<file path="config.mk">
export PLATFORM = ihp-sg13g2
export DESIGN_NAME = pipe_ctrl
export DESIGN_NICKNAME = d
export VERILOG_FILES = /design/src/rtl/pipe_ctrl_pkg.sv /design/src/rtl/pipe_hazard_detect.sv /design/src/rtl/pipe_ctrl.sv
export SDC_FILE = /design/constraint.sdc
export NUM_CORES = 1
export LEC_CHECK = 0
export ABC_AREA = 1
export BUFFER_PORTS_ARGS = -buffer_cell sg13g2_buf_2
export CAP_MARGIN = 10
export CORE_UTILIZATION = 34
export CTS_BUF_LIST = sg13g2_buf_8
export CTS_CLUSTER_SIZE = 6
export DETAILED_ROUTE_END_ITERATION = 10
export GPL_TIMING_DRIVEN = 0
export PLACE_DENSITY = 0.79
export SYNTH_ARGS = -nofsm -noshare
export SYNTH_HDL_FRONTEND = slang
export SYNTH_SLANG_ARGS = --single-unit
</file>
<file path="constraint.sdc">
create_clock -name clk -period 0.8 [get_ports clk]
set_input_delay 0 -clock clk [delete_from_list [all_inputs] [get_ports clk]]
set_output_delay 0 -clock clk [all_outputs]
set_load 0.1 [all_outputs]
</file>
<file path="src/rtl/pipe_ctrl_pkg.sv">
// ============================================================================
// pipe_ctrl_pkg : shared Y86-64 icode/stat constants and control FSM encoding
// Rev 1.0 : initial release
// ============================================================================
`default_nettype none

package pipe_ctrl_pkg;

  localparam logic [3:0] I_MRMOVQ = 4'h5;
  localparam logic [3:0] I_OPQ    = 4'h6;
  localparam logic [3:0] I_JXX    = 4'h7;
  localparam logic [3:0] I_RET    = 4'h9;
  localparam logic [3:0] I_POPQ   = 4'hB;
  localparam logic [3:0] RNONE    = 4'hF;

  localparam logic [2:0] S_AOK = 3'd1;
  localparam logic [2:0] S_HLT = 3'd2;
  localparam logic [2:0] S_ADR = 3'd3;
  localparam logic [2:0] S_INS = 3'd4;

  typedef enum logic {
    ST_RUN    = 1'b0,
    ST_HALTED = 1'b1
  } state_t;

  function automatic logic is_exc(input logic [2:0] s);
    return (s == S_HLT) || (s == S_ADR) || (s == S_INS);
  endfunction

endpackage

`default_nettype wire

</file>
<file path="src/rtl/pipe_hazard_detect.sv">
// ============================================================================
// pipe_hazard_detect : combinational load/use, ret-in-flight and mispredict terms
// Rev 1.0 : initial release
// ============================================================================
`default_nettype none

module pipe_hazard_detect
  import pipe_ctrl_pkg::*;
(
  input  logic [3:0] D_icode_i,
  input  logic [3:0] d_srcA_i,
  input  logic [3:0] d_srcB_i,
  input  logic [3:0] E_icode_i,
  input  logic [3:0] E_dstM_i,
  input  logic       e_Cnd_i,
  input  logic [3:0] M_icode_i,
  output logic       lu_o,
  output logic       ret_o,
  output logic       mp_o
);

  assign lu_o  = ((E_icode_i == I_MRMOVQ) || (E_icode_i == I_POPQ)) &&
                 (E_dstM_i != RNONE) &&
                 ((E_dstM_i == d_srcA_i) || (E_dstM_i == d_srcB_i));

  assign ret_o = (D_icode_i == I_RET) || (E_icode_i == I_RET) || (M_icode_i == I_RET);

  assign mp_o  = (E_icode_i == I_JXX) && !e_Cnd_i;

endmodule

`default_nettype wire

</file>
<file path="src/rtl/pipe_ctrl.sv">
// ============================================================================
// pipe_ctrl : Y86-64 pipeline stall/bubble control with run/halt FSM.
// Optional performance counters enabled by defining PIPE_CTRL_PERF_EN.
// Rev 1.0 : initial release
// ============================================================================
`default_nettype none

module pipe_ctrl
  import pipe_ctrl_pkg::*;
#(
  parameter int CNT_W = 32
) (
  input  logic             clk,
  input  logic             rst,
  input  logic [3:0]       D_icode,
  input  logic [3:0]       d_srcA,
  input  logic [3:0]       d_srcB,
  input  logic [3:0]       E_icode,
  input  logic [3:0]       E_dstM,
  input  logic             e_Cnd,
  input  logic [3:0]       M_icode,
  input  logic [2:0]       m_stat,
  input  logic [2:0]       W_stat,
  output logic             F_stall,
  output logic             D_stall,
  output logic             D_bubble,
  output logic             E_bubble,
  output logic             M_bubble,
  output logic             W_stall,
  output logic             set_cc,
  output logic             halted,
  output logic [2:0]       final_stat,
  output logic [CNT_W-1:0] cycle_cnt,
  output logic [CNT_W-1:0] instret_cnt,
  output logic [CNT_W-1:0] stall_cnt
);

  logic   lu, ret, mp;
  state_t state_q;
  logic   halted_q;
  logic [2:0] final_stat_q;

  pipe_hazard_detect u_hazard (
    .D_icode_i (D_icode),
    .d_srcA_i  (d_srcA),
    .d_srcB_i  (d_srcB),
    .E_icode_i (E_icode),
    .E_dstM_i  (E_dstM),
    .e_Cnd_i   (e_Cnd),
    .M_icode_i (M_icode),
    .lu_o      (lu),
    .ret_o     (ret),
    .mp_o      (mp)
  );

  // Reset flushes the pipe regardless of FSM state; HALTED freezes everything.
  always_comb begin
    F_stall  = 1'b0;
    D_stall  = 1'b0;
    D_bubble = 1'b0;
    E_bubble = 1'b0;
    M_bubble = 1'b0;
    W_stall  = 1'b0;
    set_cc   = 1'b0;
    if (rst) begin
      D_bubble = 1'b1;
      E_bubble = 1'b1;
      M_bubble = 1'b1;
    end else if (state_q == ST_HALTED) begin
      F_stall  = 1'b1;
      D_stall  = 1'b1;
      M_bubble = 1'b1;
      W_stall  = 1'b1;
    end else begin
      F_stall  = lu | ret;
      D_stall  = lu;
      D_bubble = mp | (!lu & ret);
      E_bubble = mp | lu;
      M_bubble = is_exc(m_stat) | is_exc(W_stat);
      W_stall  = is_exc(W_stat);
      set_cc   = (E_icode == I_OPQ) & !is_exc(m_stat) & !is_exc(W_stat);
    end
  end

  always_ff @(posedge clk) begin
    if (rst) begin
      state_q      <= ST_RUN;
      halted_q     <= 1'b0;
      final_stat_q <= S_AOK;
    end else begin
      case (state_q)
        ST_RUN: begin
          if (is_exc(W_stat)) begin
            state_q      <= ST_HALTED;
            halted_q     <= 1'b1;
            final_stat_q <= W_stat;
          end
        end
        default: begin
          state_q  <= ST_HALTED;
          halted_q <= 1'b1;
        end
      endcase
    end
  end

  assign halted     = halted_q;
  assign final_stat = final_stat_q;

`ifdef PIPE_CTRL_PERF_EN
  logic             run;
  logic [CNT_W-1:0] cycle_q, cycle_d;
  logic [CNT_W-1:0] instret_q, instret_d;
  logic [CNT_W-1:0] stall_q, stall_d;

  assign run = (state_q == ST_RUN);

  // Counters saturate at all-ones rather than wrapping.
  always_comb begin
    cycle_d   = cycle_q;
    instret_d = instret_q;
    stall_d   = stall_q;
    if (run) begin
      if (cycle_q != '1)
        cycle_d = cycle_q + CNT_W'(1);
      if ((W_stat == S_AOK) && (instret_q != '1))
        instret_d = instret_q + CNT_W'(1);
      if ((F_stall | D_bubble | E_bubble) && (stall_q != '1))
        stall_d = stall_q + CNT_W'(1);
    end
  end

  always_ff @(posedge clk) begin
    if (rst) begin
      cycle_q   <= '0;
      instret_q <= '0;
      stall_q   <= '0;
    end else begin
      cycle_q   <= cycle_d;
      instret_q <= instret_d;
      stall_q   <= stall_d;
    end
  end

  assign cycle_cnt   = cycle_q;
  assign instret_cnt = instret_q;
  assign stall_cnt   = stall_q;
`else
  assign cycle_cnt   = '0;
  assign instret_cnt = '0;
  assign stall_cnt   = '0;
`endif

endmodule

`default_nettype wire

</file>
<file path="ihp-sg13g2_excerpts/config.mk">
# Some lines of ihp-sg13g2/config.mk
# The design's config.mk overrides what is set with ?=.
export DONT_USE_CELLS += \
sg13g2_lgcp_1 \
sg13g2_sighold \
sg13g2_slgcp_1 \
sg13g2_dfrbp_2
export CORE_MARGIN ?= 17.5
export PLACE_DENSITY ?= 0.65
export MIN_ROUTING_LAYER    ?= Metal2
export MAX_ROUTING_LAYER    ?= Metal5
</file>
<file path="ihp-sg13g2_excerpts/tech.lef">
# Some lines of ihp-sg13g2/lef/sg13g2_tech.lef
LAYER Metal1
  TYPE ROUTING ;
  DIRECTION HORIZONTAL ;
  PITCH 0.42 ;
  WIDTH 0.16 ;
END Metal1
LAYER Metal2
  TYPE ROUTING ;
  DIRECTION VERTICAL ;
  PITCH 0.48 ;
  WIDTH 0.20 ;
END Metal2
LAYER Metal3
  TYPE ROUTING ;
  DIRECTION HORIZONTAL ;
  PITCH 0.42 ;
  WIDTH 0.20 ;
END Metal3
LAYER Metal4
  TYPE ROUTING ;
  DIRECTION VERTICAL ;
  PITCH 0.48 ;
  WIDTH 0.20 ;
END Metal4
LAYER Metal5
  TYPE ROUTING ;
  DIRECTION HORIZONTAL ;
  PITCH 0.42 ;
  WIDTH 0.20 ;
END Metal5
# Some lines of ihp-sg13g2/lef/sg13g2_stdcell.lef
SITE CoreSite
  CLASS CORE ;
  SIZE 0.48 BY 3.78 ;
END CoreSite
</file>
<file path="ihp-sg13g2_excerpts/setRC.tcl">
# Some lines of ihp-sg13g2/setRC.tcl
# kohm/um and pF/um, for estimates until the routed wires are extracted.
set_layer_rc -layer Metal2 -resistance 2.53519E-03 -capacitance 1.69121E-04
set_layer_rc -layer Metal3 -resistance 1.54329E-03 -capacitance 1.82832E-04
set_layer_rc -layer Metal4 -resistance 6.31424E-04 -capacitance 1.66454E-04
set_layer_rc -layer Metal5 -resistance 6.84051E-04 -capacitance 8.57431E-05
set_wire_rc -signal -resistance 2.07259E-03 -capacitance 1.73072E-04
set_wire_rc -clock -resistance 2.48603E-03 -capacitance 1.44812E-04
</file>
<file path="ihp-sg13g2_excerpts/cells.lib">
/* Parts of the Liberty data used for synthesis and timing (excerpt, values as in the source).
   Cells: for some kinds of gate, the type with the most total area after synthesis (run 1). Some
   cells of the worst setup path after synthesis (run 1) are included. Some of that path's arcs have
   their delay table, in full. Everything else is left out. */
/* ihp-sg13g2/lib/sg13g2_stdcell_typ_1p20V_25C.lib */
library (sg13g2_stdcell_typ_1p20V_25C) {
  delay_model : table_lookup;
  capacitive_load_unit (1,pf);
  leakage_power_unit : "1pW";
  time_unit : "1ns";
  voltage_unit : "1V";
  nom_temperature : 25;
  nom_voltage : 1.2;
  operating_conditions (sg13g2_stdcell_typ_1p20V_25C) {
    process : 1;
    temperature : 25;
    voltage : 1.2;
  }
  lu_table_template (TIMING_DELAY_7x7ds1) {
    variable_1 : input_net_transition;
    variable_2 : total_output_net_capacitance;
  }
  cell (sg13g2_buf_1) {
    area : 7.2576;
    cell_leakage_power : 110.317;
    pin (X) {
      direction : "output";
      function : "A";
    }
    pin (A) {
      direction : "input";
      capacitance : 0.00226339;
    }
  }
  cell (sg13g2_dfrbpq_1) {
    area : 48.9888;
    cell_leakage_power : 510.516;
    pin (Q) {
      direction : "output";
      function : "IQ";
      timing () {
        related_pin : "CLK";
        timing_sense : non_unate;
        timing_type : rising_edge;
        cell_fall (TIMING_DELAY_7x7ds1) {
          index_1 ("0.0186, 0.0966, 0.174, 0.3294, 0.6408, 1.263, 2.5074");
          index_2 ("0.001, 0.0234, 0.039, 0.0648, 0.108, 0.18, 0.3");
          values ( \
            "0.154285, 0.209118, 0.243731, 0.300859, 0.396453, 0.555453, 0.820278", \
            "0.191894, 0.246853, 0.281603, 0.338701, 0.434144, 0.593605, 0.857955", \
            "0.217177, 0.272107, 0.306819, 0.363899, 0.459339, 0.618299, 0.883161", \
            "0.253708, 0.308658, 0.343414, 0.400468, 0.495945, 0.654813, 0.919667", \
            "0.304544, 0.359502, 0.394272, 0.451322, 0.546755, 0.705678, 0.97054", \
            "0.373717, 0.428682, 0.463415, 0.520528, 0.615938, 0.774976, 1.03977", \
            "0.460282, 0.51517, 0.549932, 0.607023, 0.702482, 0.861511, 1.12629" \
          );
        }
      }
    }
    pin (CLK) {
      direction : "input";
      capacitance : 0.00276968;
    }
    pin (D) {
      direction : "input";
      capacitance : 0.00141962;
    }
    pin (RESET_B) {
      direction : "input";
      capacitance : 0.00508666;
    }
    ff (IQ,IQN) {
      clear : "RESET_B'";
      clocked_on : "CLK";
      next_state : "D";
    }
  }
  cell (sg13g2_nand2_1) {
    area : 7.2576;
    cell_leakage_power : 81.2456;
    pin (Y) {
      direction : "output";
      function : "!(A*B)";
    }
    pin (A) {
      direction : "input";
      capacitance : 0.00288593;
    }
    pin (B) {
      direction : "input";
      capacitance : 0.00297812;
    }
  }
  cell (sg13g2_nand3_1) {
    area : 9.072;
    pin (Y) {
      direction : "output";
      function : "!(A*B*C)";
      timing () {
        related_pin : "A";
        timing_sense : negative_unate;
        timing_type : combinational;
        cell_fall (TIMING_DELAY_7x7ds1) {
          index_1 ("0.0186, 0.0966, 0.174, 0.3294, 0.6408, 1.263, 2.5074");
          index_2 ("0.001, 0.0234, 0.039, 0.0648, 0.108, 0.18, 0.3");
          values ( \
            "0.0439296, 0.180243, 0.273306, 0.426913, 0.684112, 1.11264, 1.82685", \
            "0.0694206, 0.217081, 0.310674, 0.464647, 0.722055, 1.15111, 1.86538", \
            "0.0856332, 0.252329, 0.347774, 0.502035, 0.759518, 1.18809, 1.90242", \
            "0.108146, 0.311207, 0.416124, 0.575859, 0.834069, 1.2623, 1.97746", \
            "0.140848, 0.401689, 0.527262, 0.708536, 0.98259, 1.41476, 2.12781", \
            "0.187646, 0.531913, 0.692326, 0.915855, 1.23504, 1.70455, 2.43509", \
            "0.254861, 0.712685, 0.926169, 1.21319, 1.61689, 2.17871, 2.99382" \
          );
        }
      }
    }
    pin (A) {
      direction : "input";
      capacitance : 0.00287977;
    }
    pin (B) {
      direction : "input";
      capacitance : 0.00300949;
    }
    pin (C) {
      direction : "input";
      capacitance : 0.00297917;
    }
  }
  cell (sg13g2_nor2_2) {
    area : 10.8864;
    pin (Y) {
      direction : "output";
      function : "!(A+B)";
      timing () {
        related_pin : "B";
        timing_sense : negative_unate;
        timing_type : combinational;
        cell_rise (TIMING_DELAY_7x7ds1) {
          index_1 ("0.0186, 0.0966, 0.174, 0.3294, 0.6408, 1.263, 2.5074");
          index_2 ("0.001, 0.0234, 0.039, 0.0648, 0.108, 0.18, 0.3");
          values ( \
            "0.0310609, 0.0993172, 0.144975, 0.219761, 0.344584, 0.552478, 0.899323", \
            "0.0515849, 0.133242, 0.179925, 0.255235, 0.380412, 0.588677, 0.935714", \
            "0.062146, 0.161613, 0.212425, 0.289809, 0.415365, 0.623506, 0.970105", \
            "0.0767924, 0.204997, 0.266687, 0.354271, 0.486423, 0.696637, 1.04305", \
            "0.0960221, 0.26652, 0.346924, 0.456857, 0.612191, 0.839146, 1.19266", \
            "0.121341, 0.34647, 0.454533, 0.599503, 0.797765, 1.07213, 1.46405", \
            "0.153764, 0.45101, 0.594452, 0.790402, 1.05603, 1.41106, 1.90204" \
          );
        }
      }
    }
    pin (A) {
      direction : "input";
      capacitance : 0.00580332;
    }
    pin (B) {
      direction : "input";
      capacitance : 0.00560432;
    }
  }
  cell (sg13g2_xor2_1) {
    area : 14.5152;
    cell_leakage_power : 184.817;
    pin (X) {
      direction : "output";
      function : "(A^B)";
    }
    pin (A) {
      direction : "input";
      capacitance : 0.00574527;
    }
    pin (B) {
      direction : "input";
      capacitance : 0.00513561;
    }
  }
}
</file>
Word-level counts from Yosys, hierarchy flattened
Index checks and enable logic that the tools add are counted.
{"block": "totals", "regBits": 5, "latchBits": 0, "ramBits": 0, "mem_bits_ro": 0, "in_bits": 33, "wordCells": 62, "memories": 0}
{"block": "classes", "add_sub_neg": 0, "mul": 0, "div": 0, "magnitude_cmp": 0, "n_eq_ne": 16, "shift": 0, "muxes": 18, "bitwise_logic": 8, "n_reduce_logical": 17}
{"op": "$mux 1", "n": 18}
{"op": "$eq 4x4->1 const B", "n": 4}
{"op": "$eq 3x2->1 const B", "n": 4}
{"op": "$eq 4x3->1 const B", "n": 3}
{"op": "$eq 4x4->1", "n": 2}
{"op": "$logic_or 1x1->1", "n": 8}
{"op": "$eq 3x3->1 const B", "n": 2}
{"op": "$logic_not 1->1", "n": 4}
{"op": "$ne 4x4->1 const B", "n": 1}
{"op": "$or 1x1->1", "n": 4}
{"op": "$and 1x1->1", "n": 3}
{"op": "$logic_and 1x1->1", "n": 3}
{"op": "$reduce_and 2->1", "n": 1}
{"op": "$reduce_bool 2->1", "n": 1}
{"op": "$not 1->1", "n": 1}

Logic depth before layout (Yosys ltp)
Gate-level depths: netlist (run 1).
{"block": "logic_depth", "ltp_word": 9, "depth_mapped": 8}

By module
A second synthesis (run 1) with hierarchy kept.
{"block": "unflattened", "hier_cells": 175, "hier_area_um2": 1631.1}
{"mod": "pipe_ctrl", "n_inst": 1, "cells_each": 143, "area_per_inst_um2": 1304.6, "seq_area_each_um2": 244.9}
{"mod": "pipe_hazard_detect", "n_inst": 1, "cells_each": 32, "area_per_inst_um2": 326.6, "seq_area_each_um2": 0.0}

Worst setup path after synthesis (run 1)
OpenSTA, ideal clock, no wires.
{"block": "synth_path", "path_type": "register to output", "startpoint": "register state_q", "endpoint": "output set_cc", "arrival_time_ns": 1.606, "required_time_ns": 0.800, "setup_slack_ns": -0.806, "stages_incl_launch_ff": 4, "cell_sequence": "dfrbpq_1 nor2_2 nand3_1 nor2_2"}
{"block": "synth_via", "elab_chain_cells": 2}
{"item": "start, declared", "line_no": "pipe_ctrl.sv:39", "source": "state_t state_q;"}
{"item": "start signal, assigned", "line_no": "pipe_ctrl.sv:87", "source": "state_q <= ST_RUN;"}
{"item": "start signal, assigned", "line_no": "pipe_ctrl.sv:94", "source": "state_q <= ST_HALTED;"}
{"item": "start signal, assigned", "line_no": "pipe_ctrl.sv:100", "source": "state_q <= ST_HALTED;"}
{"item": "$mux 1", "line_no": "pipe_ctrl.sv:69", "source": "end else if (state_q == ST_HALTED) begin"}
{"item": "$mux 1", "line_no": "pipe_ctrl.sv:65", "source": "if (rst) begin"}
{"item": "end, declared", "line_no": "pipe_ctrl.sv:30", "source": "output logic set_cc,"}
Every way passes these cells.

Worst setup path in the final report (run 1)
{"block": "layout_path", "startpoint": "register state_q", "endpoint": "output E_bubble"}
{"block": "layout_via", "elab_chain_cells": 2}
{"item": "$mux 1", "line_no": "pipe_ctrl.sv:69"}
{"item": "$mux 1", "line_no": "pipe_ctrl.sv:65"}
{"item": "end, declared", "line_no": "pipe_ctrl.sv:27", "source": "output logic E_bubble,"}
Every way passes these cells.

Use of the excerpt's cells after synthesis (run 1)
{"cell": "buf_1", "n": 96, "area_um2": 696.7}
{"cell": "dfrbpq_1", "n": 5, "area_um2": 244.9}
{"cell": "xor2_1", "n": 8, "area_um2": 116.1}
{"cell": "nand2_1", "n": 11, "area_um2": 79.8}
{"cell": "nand3_1", "n": 8, "area_um2": 72.6}
{"cell": "nor2_2", "n": 3, "area_um2": 32.7}
{"cell": "types not in the excerpt (17)", "n": 38, "area_um2": 319.3}
{"cell": "all cells", "n": 169, "area_um2": 1562.1}

Worst setup path after synthesis (run 1), arc by arc
OpenSTA, ideal clock, no wires.
{"block": "synth_path_start", "path_type": "register to output", "launch_clock_arrival_ns": 0.0000}
{"cell": "dfrbpq_1", "pins": "CLK->Q", "edges": "rise->fall", "input_slew_ns": 0.0000, "fanout": 4, "output_load_pF": 0.0149, "cell_delay_ns": 0.1793, "out_arrival_ns": 0.1793}
{"cell": "nor2_2", "pins": "A->Y", "edges": "fall->rise", "input_slew_ns": 0.0544, "fanout": 3, "output_load_pF": 0.0117, "cell_delay_ns": 0.0835, "out_arrival_ns": 0.2628}
{"cell": "nand3_1", "pins": "A->Y", "edges": "rise->fall", "input_slew_ns": 0.0775, "fanout": 2, "output_load_pF": 0.1055, "cell_delay_ns": 0.6976, "out_arrival_ns": 0.9604}
{"cell": "nor2_2", "pins": "B->Y", "edges": "fall->rise", "input_slew_ns": 0.8593, "fanout": 1, "output_load_pF": 0.1000, "cell_delay_ns": 0.6458, "out_arrival_ns": 1.6062}
{"block": "synth_capture", "arrival_time_ns": 1.6062, "required_time_ns": 0.8000, "setup_slack_ns": -0.8062}

==> impl_results.md, run 1 <==
- DIE WIDTH: 102.8 um
- Critical-path cell list: nor4_2, a21oi_2, o21ai_1, buf_8
- GRT busiest layer: Metal2
- Root Buffer: buf_8
- 1st-iter DRT viols: 40
- Yosys reg bits: 5
- Metal2 global-route usage: 17.59%
- Clk_skew: 0.0009773 ns
- Startpoint types: register
- DP Wirelength: 4986 um
- CP arrival: 0.81 ns
- Fin. Hold Viols: 0
- Htree depth: 1
- Maximum clock rate: 1229 MHz
- CP peak stage delay: 0.20 ns
- Hold Path Origin: rst
- RSZ-0062 raised after global routing: true
- Synth unique cells: 23
- Global route total overflow: 0
- CTS max path bufs: 2
- Via density: 3.139
- Core footprint: 0.004318 mm2
- Fin area: between 0.002 and 0.003 mm2
- Worst path slowest cell: dfrbpq_2
- Worst-path clk slew: 0.02 ns
- Vias: 995
- Die area: 0.01056 mm2
- Post-route ant nets: 0
- Critical Path RT: 0.80 ns
- Number of detailed-route iterations in the first pass: 4
- Initial Util: 36.18%
- IR drop worst, VDD: 11200 uV
- Share of cells above drive strength 1: a little under a fifth
- Leak: 0.09959 uW
- Overall Global Routing Usage: 6.617%
- Finish-stage setup viols: 1
- Tap cells: 0
- Gpl congestion: 0.5603
- First-pass GRT wire length: between 7000 and 8000 um
- Element type at the critical path end: output port
- Worst r2r src: state_q
- Initial antenna violation count: 0
- Seq/Total Area, Yosys: between 15 and 20%
- Hold Crit Class: primary input to register
- Port bufs: between 40 and 50
- Layout area overhead: 83.74%
- CP Class: register to output port
- Dpl cell area: 0.002682 mm2
- Pre-CTS WS: -0.02759 ns
- Setup WS post-layout: -0.01360 ns
- Final net count: 351
- Slew HR: 91.17%
- Crit path from: state_q
- Main synth FF type: dfrbpq_1
- Drt wl/cell: 16.86 um
- Least-Margin Pin Slew: between 0.2 and 0.25 ns
- Worst-path fanout max: 4
- Pin count of the biggest net entering global routing: 7
- Synth Cell Area: approximately 0.0016 mm2
- Die span in y: around 100 um
- Antenna cells: 0
- Average size of a mapped cell: between 9 and 10 um2
- Max-Cap Viols: 0
- DRC Markers: 0
- Worst-Skew Late Latency: 0.12 ns
- Status: finished with violations
- Routing usage on Metal4: 0%
- Fin. max-slew vios: 0
- Pwr/cell area: just over 700 mW/mm2
- Synth Instances: 169
- CTS sink count: 5
- CTS Buf Count: 3
- Post-Route WL: 5344 um
- Number of global-route vias before repair: approximately 1000
- Period utilization: 101.7%
- Rows: 17
- Failing checks: negative setup slack
- TritonCTS clock tree: done
- Min Hold Slack: 0.06157 ns
- I/O pins: 140
- Max-fanout violation count: 0
- Minimum clock period: around 0.8 ns
- Ys Warns: 1
- Metal3 Usage GRT: 9.925%
==> logic make-up after synthesis <==
family | share of synthesized area (%)
XOR/XNOR | 7.434
AND/OR/NAND/NOR | 22.07
other | 0.9292
buffers and inverters | 48.43
AO/OA/AOI/OAI | 5.454
flip-flops | 15.68
==> critical path: cells and delay by family, from the launching register on <==
family	cells	cell delay, ns
buffers and inverters	1	0.16
flip-flops	1	0.20
AND/OR/NAND/NOR	1	0.15
AO/OA/AOI/OAI	2	0.19
==> cell usage in the layout (no fill, tap or decap), drive strengths merged <==
cell	synthesis	final
dfrbpq	5	5
tiehi	1	5
buf	96	144
a22oi	2	2
nand2	13	13
xor2	8	8
tielo	1	96
o21ai	2	2
a221oi	1	1
nor2b	2	2
nand3	8	8
nor2	13	13
nand3b	1	1
inv	10	11
a21o	1	1
nand4	1	1
a21oi	2	2
nor3	1	1
nor4	1	1
==> final cells by class <==
class                           instances  area [um2]
Buffer                                 96       696.7
Clock buffer                            3       70.76
Inverter                               10       68.95
Tie cell                              101       733.0
Fill cell                             270        1448
Multi-Input combinational cell         56       566.1
Timing Repair Buffer                   45       482.6
Clock inverter                          1       5.443
Sequential cell                         5       246.8
==> flip-flops by register name (all words and copies together) (netlist names) <==
name        flops
final_stat      3
halted          1
state_q         1
==> stage by stage <==
stage	TNS [ns]	instances	power (uW)	util [%]
floorplan	-1.293	268	1540	-
global placement	-0.004763	311	1645	62.10
detailed placement	-0.02863	311	1651	62.10
CTS	0	315	2036	65.71
global route	-0.07470	317	2147	66.47
finish	-0.01360	317	2080	66.47
==> cells in the mapped netlist (2+ instances only) <==
cell type / number / area, um2
a22oi_1: 2 / 21.70
dfrbpq_1: 5 / 244.9
o21ai_1: 2 / 18.14
inv_1: 9 / 48.99
nor2_2: 3 / 32.66
xor2_1: 8 / 116.1
nand2_1: 11 / 79.83
nand3_1: 8 / 72.58
a21oi_1: 2 / 18.14
buf_1: 96 / 696.7
nor2_1: 10 / 72.58
nand2_2: 2 / 21.77
==> power by group <==
group	switching, uW	total (uW)	internal, uW
combinational	1150	1350	201
sequential	8.30	368	360
clock	85.6	364	278
total	1240	2080	839
==> timing repair <==
item,CTS,global route
gates resized for setup,13,2
pin swaps,2,3
hold buffers,0,0
setup buffers,0,2
setup endpoints to repair,6,5
==> routing by layer <==
layer | vias up | wire [um]
Metal3 | 9 | 2212
Metal2 | 361 | 3080
Metal4 | 0 | 51
Metal1 | 625 | -
Metal5 | - | 0
==> path summary, 6_finish.rpt <==
kind | end | depth (start not counted) | slack [ns]
min reg2reg | final_stat[1] | 2 | 0.31
min | state_q | 2 | 0.06
max reg2reg | final_stat[1] | 3 | 0.17
max | E_bubble | 4 | -0.01
Power figures use the tool's default switching activity.
==> inputs of run 2 (changes only) <==
- REMOVE_ABC_BUFFERS: not set -> 1
==> run 2 against run 1 <==
Effect of this change:
- the run still ends with negative setup slack unresolved
- sequential share of layout area grew 2.9 points
- cell area decreased by 25%
- non-clock buffer count decreased by 98
- cell count decreased by 31%
- worst setup slack better by 0.0045 ns
- first-iteration DRC count shrank 7.5%
- critical path type unchanged
==> impl_results.md, run 2 (synthesized netlist as in run 1, its figures left out) <==
- Status: finished with violations
- Failing checks: negative setup slack
- Fin area: ~0.0022 mm2
- Most common cell after layout, fill and taps aside: tielo
- Fin. max-slew vios: 0
- Port bufs: 43
- Pin count of the biggest net entering global routing: 7
- Overall Global Routing Usage: 5.925%
- Sequential power share: 18.6%
- Logic pwr share: approximately 63%
- Element type at the critical path end: output port
- Metal3 WL: between 2000 and 2500 um
- Gpl congestion: 0.5692
- Via density: 3.356
- RSZ-0062 raised after global routing: true
- DRC Markers: 0
- Internal: between 700 and 800 uW
- 1st-iter DRT viols: 37
- Rows: 17
- Share of cells above drive strength 1: between 20% and 30%
- Final Total Pwr: 1971 uW
- Period utilization: 101.1%
- Htree depth: 1
- Setup WS post-layout: -0.009059 ns
- Pwr/cell area: ~920 mW/mm2
- Initial antenna violation count: 0
- Number of global-route vias before repair: 794
- Hold Crit Class: primary input to register
- DP Wirelength: 4398 um
- Routed Metal2 length: around 2700 um
- Drt wl/cell: 21.74 um
- TritonCTS clock tree: done
- Sw Ratio: ~61%
- Vias: 735
- Finish-stage setup viols: 1
- Startpoint types: register
- Least-Margin Pin Slew: 0.2197 ns
- Leak: 0.1408 uW
- Maximum clock rate: 1236 MHz
- Core footprint: 0.004318 mm2
- # fillers: 282
- Number of detailed-route iterations in the first pass: 3
- CTS max path bufs: 2
- Slew HR: between 90% and 100%
- CP Class: register to output port
- Max-fanout violation count: 0
- Post-route ant nets: 0
- Fin Setup TNS: -0.009059 ns
- Initial Util: 36.18%
- Root Buffer: buf_8
- Routed wl Metal4: around 17 um
- First-pass GRT wire length: 6537 um
- Multi-input logic area: 569.7 um2
- P_sw: 1208 uW
- Critical Path RT: ~0.80 ns
- Register area: approximately 250 um2
- Dpl cell area: 0.001974 mm2
- Final net count: 253
- Clk pwr share: 18.4%
- IR drop worst, VDD: just over 7000 uV
- Tap cells: 0
- DIE WIDTH: 102.8 um
- Max-Cap Viols: 0
- I/O pins: 140
- Post-Route WL: 4760 um
- CTS sink count: 5
- Worst-Skew Late Latency: 0.12 ns
- Worst-path fanout max: 4
- Commonest non-fill, non-tap cells in the layout: 96 x tielo, 37 x buf_2, 11 x nand2_1
- Minimum clock period: between 0.8 and 0.9 ns
- Die area: ~0.011 mm2
- Die span in y: 102.8 um
- Layout area overhead: 37.86%
- CP arrival: 0.81 ns
- Worst-path clk slew: around 0.020 ns
- Fin. Hold Viols: 0
- Antenna cells: 0
- Global route total overflow: 0
- CTS Buf Count: 3
- Max FFs per register: 3
- Clk_skew: 0.0006411 ns
==> run 2: cell count changes in the layout (fill, tap and decap cells not counted), sizes merged <==
cell  previous run  this run
buf            144        46
==> run 2: timing repair <==
action,CTS,global route
hold buffers,0,0
setup buffers,0,0
pin swaps,1,3
endpoints found under the setup margin,5,6
resized for setup,9,7
==> run 2: final timing paths <==
kind / startpoint / to / slack, ns / cells past startpoint
max: state_q / E_bubble / -0.009 / 4
min: rst / state_q / 0.06 / 2
max reg2reg: state_q / final_stat[1] / 0.13 / 3
min reg2reg: final_stat[1] / final_stat[1] / 0.30 / 2
==> run 2: cell type report <==
type	instances	share of cell area [%]
Clock buffer	3	3.286
Clock inverter	1	0.2527
Multi-Input combinational cell	56	26.45
Inverter	10	2.780
Timing Repair Buffer	43	21.74
Tie cell	101	34.04
Sequential cell	5	11.46
==> run 2: power groups by stage <==
stage / Combinational, uW / Sequential, uW / Clock, uW
floorplan: 1020 / 423 / 0
global placement: 1180 / 368 / 0
detailed placement: 1190 / 368 / 0
CTS: 1200 / 366 / 362
global route: 1280 / 369 / 378
finish: 1240 / 367 / 362
==> run 2: through the flow <==
| step | cells | setup slack [ns] | hold WS (ns) | util (%) |
|---|---|---|---|---|
| floorplan | 172 | -0.8062 | 0.05575 | - |
| detailed placement | 215 | 0.008714 | 0.1778 | 45.71 |
| global placement | 215 | 0.01606 | 0.1791 | 45.71 |
| finish | 219 | -0.009059 | 0.06066 | 49.87 |
| CTS | 219 | -0.01851 | 0.06214 | 48.91 |
| global route | 219 | -0.05968 | 0.06924 | 49.87 |
==> run 2: critical path, cell delays in order, from the launching register on <==
cell	delay (ns)
dfrbpq_2	0.19
nor4_2	0.17
a21oi_2	0.10
o21ai_1	0.08
buf_8	0.15
==> run 2: per-layer routing <==
layer	global-route usage [%]	share of wire [%]
Metal5	0	0
Metal4	0	0.36
Metal2	15.55	57
Metal3	9.038	43
==> inputs of run 3 (changes only) <==
- CORE_UTILIZATION: 34 -> 37
- PLACE_DENSITY: 0.79 -> 0.86
- clock period: 0.8 -> 1 ns (I/O delays scaled with it)
==> run 3 against run 2 <==
Effect of this change:
- the flow now finishes without violations
- sequential share of layout area up 0.49 points
- first-iteration DRC count up 22%
- cell count unchanged
- critical path depth unchanged
- sequential cell count unchanged
- combinational power down 22%
- clock skew up 0.00068 ns
- non-clock buffer count unchanged
- clock power down 19%
- die area down 5.4%
- largest power group unchanged
- highest routed layer unchanged
==> impl_results.md, run 3 (synthesized netlist as in run 1, its figures left out) <==
- CP arrival: 0.86 ns
- WP buf/inv: 1
- CP Class: register to output port
- Crit-path leading delay family: buffers and inverters
- Initial Util: 40.16%
- Rows: 16
- Slew HR: 91.26%
- Drt wl/cell: approximately 22 um
- Maximum clock rate: 1159 MHz
- DP Wirelength: 4496 um
- Share of cells above drive strength 1: between 20% and 30%
- DIE WIDTH: 99.98 um
- Least-Margin Pin Slew: around 0.22 ns
- CTS sink count: 5
- Worst-path fanout max: 4
- Final net count: 253
- Pin count of the biggest net entering global routing: 7
- Leak: 0.1169 uW
- CTS max path bufs: 2
- Period utilization: between 80% and 90%
- Most common cell after layout, fill and taps aside: tielo
- Register area: 244.9 um2
- Layout area overhead: 31.24%
- I/O pins: 140
- Hold Crit Class: primary input to register
- Vias: 725
- RSZ-0062 raised after global routing: false
- Element type at the critical path end: output port
- Antenna cells: 0
- 1st-iter DRT viols: 45
- Startpoint types: register
- Die area: about 0.01 mm2
- Pwr/cell area: 759.0 mW/mm2
- Core footprint: 0.003890 mm2
- Global route total overflow: 0
- TritonCTS clock tree: done
- Overall Global Routing Usage: 6.259%
- CTS Buf Count: 3
- IR drop worst, VDD: 5985 uV
- Htree depth: 1
- Minimum clock period: between 0.8 and 0.9 ns
- Cells after DPL: 215
- Finish-stage setup viols: 0
- DRC Markers: 0
- Setup WS post-layout: 0.1371 ns
- Multi-input logic area: 546.1 um2
- Clk_skew: 0.001317 ns
- Final Total Pwr: between 1500 and 2000 uW
- # fillers: 258
- Worst-path clk slew: 0.02 ns
- Critical Path RT: 1.00 ns
- Max-fanout violation count: 0
- Setup bufs post-CTS: 0
- CP peak stage delay: 0.24 ns
- Finished Layout Cells: 219
- Number of detailed-route iterations in the first pass: 4
- Number of global-route vias before repair: 822
- Critical-path cell list: nor4_1, a21oi_1, o21ai_1, buf_2
- Worst-Skew Late Latency: around 0.12 ns
- Port bufs: 43
- Post-cts resize count: 0
- Fin Setup TNS: 0 ns
- Status: complete, no violations
- Pre-CTS WS: 0.2041 ns
- Post-route ant nets: 0
- First-pass GRT wire length: 6429 um
- Fin. Hold Viols: 0
- Max FFs per register: 3
- Root Buffer: buf_8
- Post-Route WL: roughly 4700 um
- Via density: 3.311
- Max-Cap Viols: 0
- Commonest non-fill, non-tap cells in the layout: 96 x tielo, 43 x buf_2, 11 x nand2_1
- Cts hold-fix bufs: 0
- Fin. max-slew vios: 0
- Initial antenna violation count: 0
- Worst path slowest cell: buf_2
- Gpl congestion: 0.5908
- Die span in y: 99.98 um
- Tap cells: 0
- Final core utilization: a little over half
## run 3: metal layers
layer   GRT usage [%]  up-vias  routed length [um]
Metal4              0        0                  34
Metal3          9.538        6                2116
Metal5              0        -                   0
Metal2          16.33      288                2595
Metal1              -      431                   -
## run 3: power breakdown
group,internal [uW],switching (uW)
combinational,81.4,888
clock,223,71.4
sequential,287,5.76
total,591,965
## run 3: worst paths after layout
kind | cells past startpoint | end | slack [ns] | from
worst max-delay path | 4 | E_bubble | 0.14 | state_q
worst min register to register | 2 | final_stat[1] | 0.30 | final_stat[1]
worst min-delay path | 2 | state_q | 0.06 | rst
worst max register to register | 3 | final_stat[1] | 0.32 | state_q
## run 3: worst register-to-register path: stages (launching register included)
cell      delay, ns
dfrbpq_1       0.20
inv_1          0.12
nand2_2        0.09
a221oi_1       0.14
## run 3: stage by stage
stage | hold WS [ns] | cell area [um2]
floorplan | 0.05575 | 1584
global placement | 0.1770 | 1974
detailed placement | 0.1816 | 1974
CTS | 0.05505 | 2050
global route | 0.06708 | 2050
finish | 0.05784 | 2050
## run 3: final cells by class
cell class                 instances  area share (%)
multi-input combinational         56           26.64
timing repair buffer              43           19.03
tie                              101           35.75
sequential                         5           11.95
clock inverter                     1          0.2655
inverter                          10           2.920
clock buffer                       3           3.451
